$ cat src/rtl/piso_serializer.sv
// piso_serializer: parallel-in/serial-out transmitter with valid/ready load and framing strobes
module piso_serializer #(
    parameter int WIDTH      = 8,
    parameter bit MSB_FIRST  = 1'b1,
    parameter bit IDLE_LEVEL = 1'b0
) (
    input  logic             clk,
    input  logic             rst,
    input  logic [WIDTH-1:0] parallel_in,
    input  logic             load_valid,
    output logic             load_ready,
    output logic             serial_out,
    output logic             serial_valid,
    output logic             frame_start,
    output logic             done,
    output logic             busy
);
    localparam int CW = $clog2(WIDTH);

    typedef enum logic {IDLE, SHIFT} state_t;

    state_t         state, state_n;
    logic [CW-1:0]  cnt, cnt_n;
    logic [WIDTH-1:0] sr, sr_n;
    logic           sout_n, fs_n, accept;

    // A new word may be taken on the last-bit cycle so frames run back to back.
    assign load_ready   = !rst && (state == IDLE || (state == SHIFT && cnt == '0));
    assign accept       = load_valid && load_ready;
    assign serial_valid = state == SHIFT;
    assign busy         = serial_valid;
    assign done         = serial_valid && cnt == '0;

    always_comb begin
        state_n = state;
        cnt_n   = cnt;
        sr_n    = sr;
        sout_n  = serial_out;
        fs_n    = 1'b0;
        if (accept) begin
            state_n = SHIFT;
            cnt_n   = CW'(WIDTH - 1);
            sr_n    = MSB_FIRST ? parallel_in << 1 : parallel_in >> 1;
            sout_n  = MSB_FIRST ? parallel_in[WIDTH-1] : parallel_in[0];
            fs_n    = 1'b1;
        end else if (state == SHIFT && cnt != '0) begin
            cnt_n  = cnt - CW'(1);
            sr_n   = MSB_FIRST ? sr << 1 : sr >> 1;
            sout_n = MSB_FIRST ? sr[WIDTH-1] : sr[0];
        end else if (state == SHIFT) begin
            state_n = IDLE;
            sout_n  = IDLE_LEVEL;
        end
    end

    always_ff @(posedge clk) begin
        if (rst) begin
            state       <= IDLE;
            cnt         <= '0;
            sr          <= '0;
            serial_out  <= IDLE_LEVEL;
            frame_start <= 1'b0;
        end else begin
            state       <= state_n;
            cnt         <= cnt_n;
            sr          <= sr_n;
            serial_out  <= sout_n;
            frame_start <= fs_n;
        end
    end
endmodule

$ cat config.mk
export PLATFORM = asap7
export DESIGN_NAME = piso_serializer
export DESIGN_NICKNAME = d
export VERILOG_FILES = /design/src/rtl/piso_serializer.sv
export SDC_FILE = /design/constraint.sdc
export NUM_CORES = 1
export LEC_CHECK = 0
export BUFFER_PORTS_ARGS = -buffer_cell BUFx2_ASAP7_75t_R
export CORE_AREA = 1.5 1.5 5.8 6
export CORNER = BC
export CTS_BUF_LIST = BUFx4_ASAP7_75t_R
export DETAILED_ROUTE_END_ITERATION = 16
export DIE_AREA = 0 0 7.3 7.5
export HOLD_SLACK_MARGIN = 8.0
export PLACE_DENSITY = 0.8
export SLEW_MARGIN = 10
export SYNTH_ARGS = -nofsm -noshare
export SYNTH_HDL_FRONTEND = slang
export SYNTH_SLANG_ARGS = --single-unit
$ cat constraint.sdc
# times in ps, capacitances in fF
create_clock -name clk -period 368 [get_ports clk]
set_input_delay 73.6 -clock clk [delete_from_list [all_inputs] [get_ports clk]]
set_output_delay 73.6 -clock clk [all_outputs]
set_load 1 [all_outputs]
### Word-level counts from Yosys, hierarchy flattened

Index checks and enable logic that the tools add are counted.

* register bits: 13
* latch bits: 0
* bits in writable memories: 0
* bits in read-only memories: 0
* output and inout port bits: 6
* logic and storage cells: 28
* memories kept: 0

* add/subtract/negate cells: 1
* $mul: 0
* div/mod/pow operators: 0
* $lt $le $gt $ge: 0
* equality and inequality tests: 1
* shift-type cells: 0
* muxes and demuxes: 10
* bitwise operators: 1
* reduce and logical (&&, ||, !) cells: 10

Operators with widths (count)
* $mux 8: 2
* $mux 1: 6
* $mux 3: 2
* $reduce_bool 3->1: 2
* $logic_and 1x1->1: 4
* $logic_not 3->1: 1
* $sub 3x1->3 const B: 1
* $ne 2x2->1 const B: 1
* $reduce_bool 2->1: 1
* $logic_not 1->1: 1
* $logic_or 1x1->1: 1
* $not 1->1: 1

### Depth between registers and ports, before layout

Gate-level depths: netlist of the first run.

* word-level depth: 6
* mapped depth: 5

### Worst setup path before layout of the first run

Ideal clock, no wire load.

* path type: input-to-output
* from: in rst
* to: out load_ready
* arrival time: 125.1 ps
* setup slack: 169.3 ps
* cell stages on the path: 3
* buffers on the path: 1
* path through: BUFx4f INVx1 AND2x2

* cells in the longest elaborated chain, start to end: 2

RTL lines
* from (decl): line 8 `input logic rst,`
* $logic_not 1->1: line 28 `assign load_ready = !rst && (state == IDLE || (state == SHIFT && cnt == '0));`
* $logic_and 1x1->1: line 28
* to (decl): line 11 `output logic load_ready,`

No other way between the ends.

### Worst setup path after layout of the first run

* from: reg state (netlist: busy)
* to: out load_ready

* cells in the longest elaborated chain, start to end: 3
* elaborated cells between the ends (all ways): 4
* classes of those cells: 1 x bitwise; 3 x reduce/logical

RTL lines
* from (decl): line 22 `state_t state, state_n;`
* from (signal assigned): line 64 `state <= state_n;`
* $logic_and 1x1->1 / $not 1->1 (equally long branches): line 28
* $logic_or 1x1->1 (*): line 28
* $logic_and 1x1->1 (*): line 28

Every way passes the cells marked *; elsewhere a longest branch is shown, timed or not.

==> impl_metrics.tcl, run 1 <==
set metrics [dict create \
    fin_crit_sh_pct 65.5 \
    io_buffers 16 \
    setup_slack_ps 127 \
    fin_tns_setup_ps 0 \
    routed_wl_um 170 \
    start_kind "flip-flop" \
    critPathTopFamily "flip-flops" \
    critical_path_required_ps 294 \
    place_inst 110 \
    drc 0 \
    numCtsBuffers 3 \
    synth-seq-cells 13 \
    cts_setup_buffers 0 \
    clkTransAtPathRegs_ps 13 \
    synth_cell_types 21 \
    ys_warn_count 1 \
    synth_cells 71 \
    area_growth_pct 14.5 \
    slew_viol_final 0 \
    pin_count 17 \
    ir_worst_vdd_mv 3.16 \
    max_stage_delay_ps 58 \
    power_mw 0.137 \
    cp_data_arrival_time_ps 167 \
    hold_violations 0 \
    root_buffer "BUFx4" \
    final_core_util_pct 63.5 \
    syn_avg_cell_area_um2 0.144 \
    rows 16 \
    finalCriticalPeriod_ps 241 \
    maxCapViolCount 0 \
    p_leak_nw 5.70 \
    initial_utilization_pct 55.5 \
    first_global_vias 673 \
    holdCritPathClass "flip-flop to flip-flop" \
    vias_per_cell 5.79 \
    vias 660 \
    cts_tree "done" \
    postCtsHoldBufs 0 \
    clk_latency_ps 36 \
    hpwl_um 133 \
    final_cells 114 \
    critPathMaxFanout 11 \
    die_area_um2 54.8 \
    setup.worst_path.end_class "output port" \
    wl_per_cell_um 1.49 \
    cts_sinks 13 \
    grt_max_degree 18 \
    postRouteAntennaNets 0 \
    grt_use_total_pct 3.90 \
    die_x_um 7.30 \
    route.layer.m2.wl_um 65 \
    drive_gt1_share_pct 45.1 \
    clockBufferDepth 2 \
    h-tree-depth 1 \
    setup_viol 0 \
    cp_slowest_cell "DFFHQNx1" \
    nNetsFinal 94 \
    m3_length_um 81 \
    critPathKind "flip-flop to output port" \
    gp_congestion 0.471 \
    finClkSkew_ps 0.909 \
    dpl_worst_slack_ps 139 \
    cp.buffers_inverters 1 \
    core_area_um2 18.4 \
    first_pass_iters 2 \
    cts_resized 0 \
    rsz0062_at_grt "no" \
    power_density_nw_per_um2 11700 \
    fmax_mhz 4150 \
    overflow 0 \
    max_slew_margin_pct 83.4 \
    antenna_cells 0 \
    worst_pin_slew_ps 53.3 \
    drt_iter0_drc 11 \
    yosysSeqAreaShare_pct 37.1 \
    wl_m4_um 10 \
    die_h_um 7.50 \
    outcome "complete, no violations" \
    netlist_area_um2 10.2 \
    cp_cell_sequence "AO31x2, AND2x2, BUFx2" \
    syn-num-nets 82 \
    grt_pass1_wl_um 277 \
]
[placed cells by master, fill, tap and decap left out]
cell      count
NAND2x1       9
AO21x1        2
AND2x2        2
AOI211x1      7
OR3x1         1
BUFx4         4
AND3x1        2
AOI21x1       2
BUFx2        16
OAI21x1       1
OA31x2        1
INVx1         6
AO31x2        2
NOR2x1        2
OA21x2        2
INVx2         1
AND4x2        1
OA211x2       8
DFFHQNx1     13
[worst register-to-register path, delay by kind of cell (launching register included)]
| kind | cells | stage delay [ps] |
|---|---|---|
| flip-flops | 1 | 57 |
| AO/OA/AOI/OAI | 3 | 76 |
[cells by family after synthesis]
group / after synthesis / share of synthesized area [%]
buffers and inverters: 16 / 13.1
flip-flops: 13 / 37.1
AO/OA/AOI/OAI: 25 / 35.0
AND/OR/NAND/NOR: 17 / 14.8
[final cells by class]
| class | instances | area [um2] |
|---|---|---|
| inverters | 7 | 0.321 |
| clock buffers | 4 | 0.408 |
| multi-input cells | 42 | 5.09 |
| repair buffers | 16 | 1.17 |
| well taps | 32 | 0.933 |
| fillers | 88 | 6.72 |
| flip-flops and latches | 13 | 3.79 |
[power by group]
part / internal (mW) / leakage [nW] / switching (mW)
Sequential: 0.0598 / 2.08 / 0.00584
Combinational: 0.0144 / 3.31 / 0.0131
Clock: 0.0259 / 0.304 / 0.0175
Total: 0.100 / 5.70 / 0.0365
[metrics by stage]
step                hold WS [ps]  area [um2]
global route                41.3        11.7
global placement            38.6        11.3
CTS                         39.9        11.7
finish                      39.7        11.7
detailed placement          39.5        11.3
floorplan                   38.1        10.2
[layer usage]
metal / vias to the layer above / share of wire [%] / track usage, %
M1: 266 / - / -
M2: 350 / 38 / 8.09
M3: 33 / 48 / 7.03
M4: 11 / 5.9 / 1.58
M5: 0 / 7.1 / 2.57
M6: 0 / 0 / 0
M7: - / 0 / 0
[worst paths after layout]
check | start | slack [ps] | endpoint | depth (start not counted)
max | busy | 127 | load_ready | 3
min | sr[6] | 40 | sr[7] | 1
max reg2reg | busy | 223 | sr[6] | 3
min reg2reg | sr[6] | 40 | sr[7] | 1
[registers in the layout (all words and copies together) (netlist names)]
name	count
busy	1
cnt	3
frame_start	1
serial_out	1
sr	7
[cells in the mapped netlist]
master    number  area, um2
OA31x2         1      0.219
INVx2          1     0.0583
OAI21x1        1      0.117
OA21x2         2      0.204
BUFx4f         3      0.350
AND2x2         2      0.175
AND3x1         2      0.175
NAND2x1        9      0.787
AO21x1         2      0.175
BUFx6f         3      0.437
AND4x2         1      0.117
AOI211x1       7       1.22
OR3x1          1     0.0875
AOI21x1        2      0.233
BUFx3          1     0.0875
DFFHQNx1      13       3.79
OA211x2        8      0.933
INVx1          6      0.262
NOR2x1         2      0.175
BUFx2          2      0.146
AO31x2         2      0.467
Power figures use the tool's default switching activity.
==> run 2: changes to the inputs <==
CORE_AREA = 1.5 1.5 6 6.2   (was 1.5 1.5 5.8 6)
DIE_AREA = 0 0 7.5 7.7   (was 0 0 7.3 7.5)
PLACE_DENSITY = 0.74   (was 0.8)
clock period = 235 ps   (was 368 ps; I/O delays follow)
==> impl_metrics.tcl, run 2 (synthesized netlist as in run 1, its figures left out) <==
set metrics [dict create \
    outcome "complete, no violations" \
    drc 0 \
    routed_wl_um 154 \
    root_buffer "BUFx4" \
    largest_register_ffs 7 \
    cp_data_arrival_time_ps 166 \
    setup_viol 0 \
    gp_congestion 0.487 \
    vias 651 \
    critPathKind "flip-flop to output port" \
    die_x_um 7.50 \
    finClkSkew_ps 0.909 \
    core_area_um2 19.4 \
    layout_common_cells "BUFx2, DFFHQNx1, NAND2x1" \
    cts_tree "done" \
    clkTransAtPathRegs_ps 13 \
    regMostFlops "sr" \
    reg_top3 "sr x7, cnt x3" \
    initial_utilization_pct 52.8 \
    cp_cell_sequence "AO31x2, AND2x2, BUFx2" \
    setup.worst_path.end_class "output port" \
    fin_crit_sh_pct 90.7 \
    fin_tns_setup_ps 0 \
    p_leak_nw 5.70 \
    fmax_mhz 4690 \
    route.layer.m2.wl_um 62 \
    postRouteAntennaNets 0 \
    slew_viol_final 0 \
    vias_per_cell 5.71 \
    mostFrequentLayoutCell "BUFx2" \
    critPathTopFamily "flip-flops" \
    drive_gt1_share_pct 45.1 \
    clockBufferDepth 2 \
    die_area_um2 57.8 \
    nNetsFinal 94 \
    place_inst 110 \
    worst_pin_slew_ps 52.6 \
    postCtsHoldBufs 0 \
    holdCritPathClass "input pin to flip-flop" \
    pin_count 17 \
    numCtsBuffers 3 \
    die_h_um 7.70 \
    ir_worst_vdd_mv 5.16 \
    hpwl_um 123 \
    critPathMaxFanout 11 \
    rsz0062_at_grt "no" \
    wl_per_cell_um 1.35 \
    cts_setup_buffers 0 \
    grt_use_total_pct 3.52 \
    overflow 0 \
    io_buffers 16 \
    hold_violations 0 \
    max_stage_delay_ps 58 \
    h-tree-depth 1 \
    cts_sinks 13 \
    m3_length_um 64 \
    clk_latency_ps 36 \
    max_slew_margin_pct 83.6 \
    critical_path_required_ps 188 \
    finalCriticalPeriod_ps 213 \
    power_density_nw_per_um2 18200 \
    rows 16 \
    grt_max_degree 18 \
    first_pass_iters 2 \
    drt_iter0_drc 36 \
    grt_pass1_wl_um 262 \
    antenna_cells 0 \
    cts_resized 0 \
    maxCapViolCount 0 \
    first_global_vias 625 \
    cp_slowest_cell "DFFHQNx1" \
    final_cells 114 \
    start_kind "flip-flop" \
    wl_m4_um 15 \
    cp.buffers_inverters 1 \
    area_growth_pct 14.5 \
]
[run 2: per-layer routing]
metal | track usage [%] | up-vias | part of all wire [%]
M4 | 2.12 | 12 | 9.7
M2 | 7.57 | 338 | 40
M5 | 2.21 | 0 | 7.8
M7 | 0 | - | 0
M3 | 5.59 | 35 | 42
M6 | 0 | 0 | 0
M1 | - | 266 | -
[run 2: through the flow]
step | hold slack [ps] | power [mW] | util [%] | worst slack (ps) | instance area, um2
after global routing | 28.5 | 0.219 | 60.5 | 16.6 | 11.7
after detailed placement | 39.4 | 0.148 | 58.4 | 59.6 | 11.3
after floorplan | 38.1 | 0.146 | - | 89.5 | 10.2
after global placement | 38.6 | 0.148 | 58.4 | 60.9 | 11.3
after CTS | 27.9 | 0.213 | 60.5 | 21.3 | 11.7
final | 27.5 | 0.213 | 60.5 | 21.8 | 11.7
[run 2: path summary, 6_finish.rpt]
path	slack, ps	cells past startpoint	endpoint	start
worst min register to register	39	1	serial_out	sr[7]
worst max-delay path	22	3	load_ready	busy
worst min-delay path	28	2	sr[2]	rst
worst max register to register	93	3	sr[3]	busy
[run 2: power breakdown]
group | internal (mW) | leakage [nW] | switching, mW
Sequential | 0.0937 | 2.08 | 0.00906
Clock | 0.0405 | 0.304 | 0.0266
Combinational | 0.0225 | 3.31 | 0.0202
Total | 0.157 | 5.70 | 0.0559
[run 2: final cells by class]
cell class	count	area, um2
timing repair buffer	16	1.17
clock buffer	4	0.408
inverter	7	0.321
sequential	13	3.79
fill	107	7.65
multi-input combinational	42	5.09
tap	32	0.933
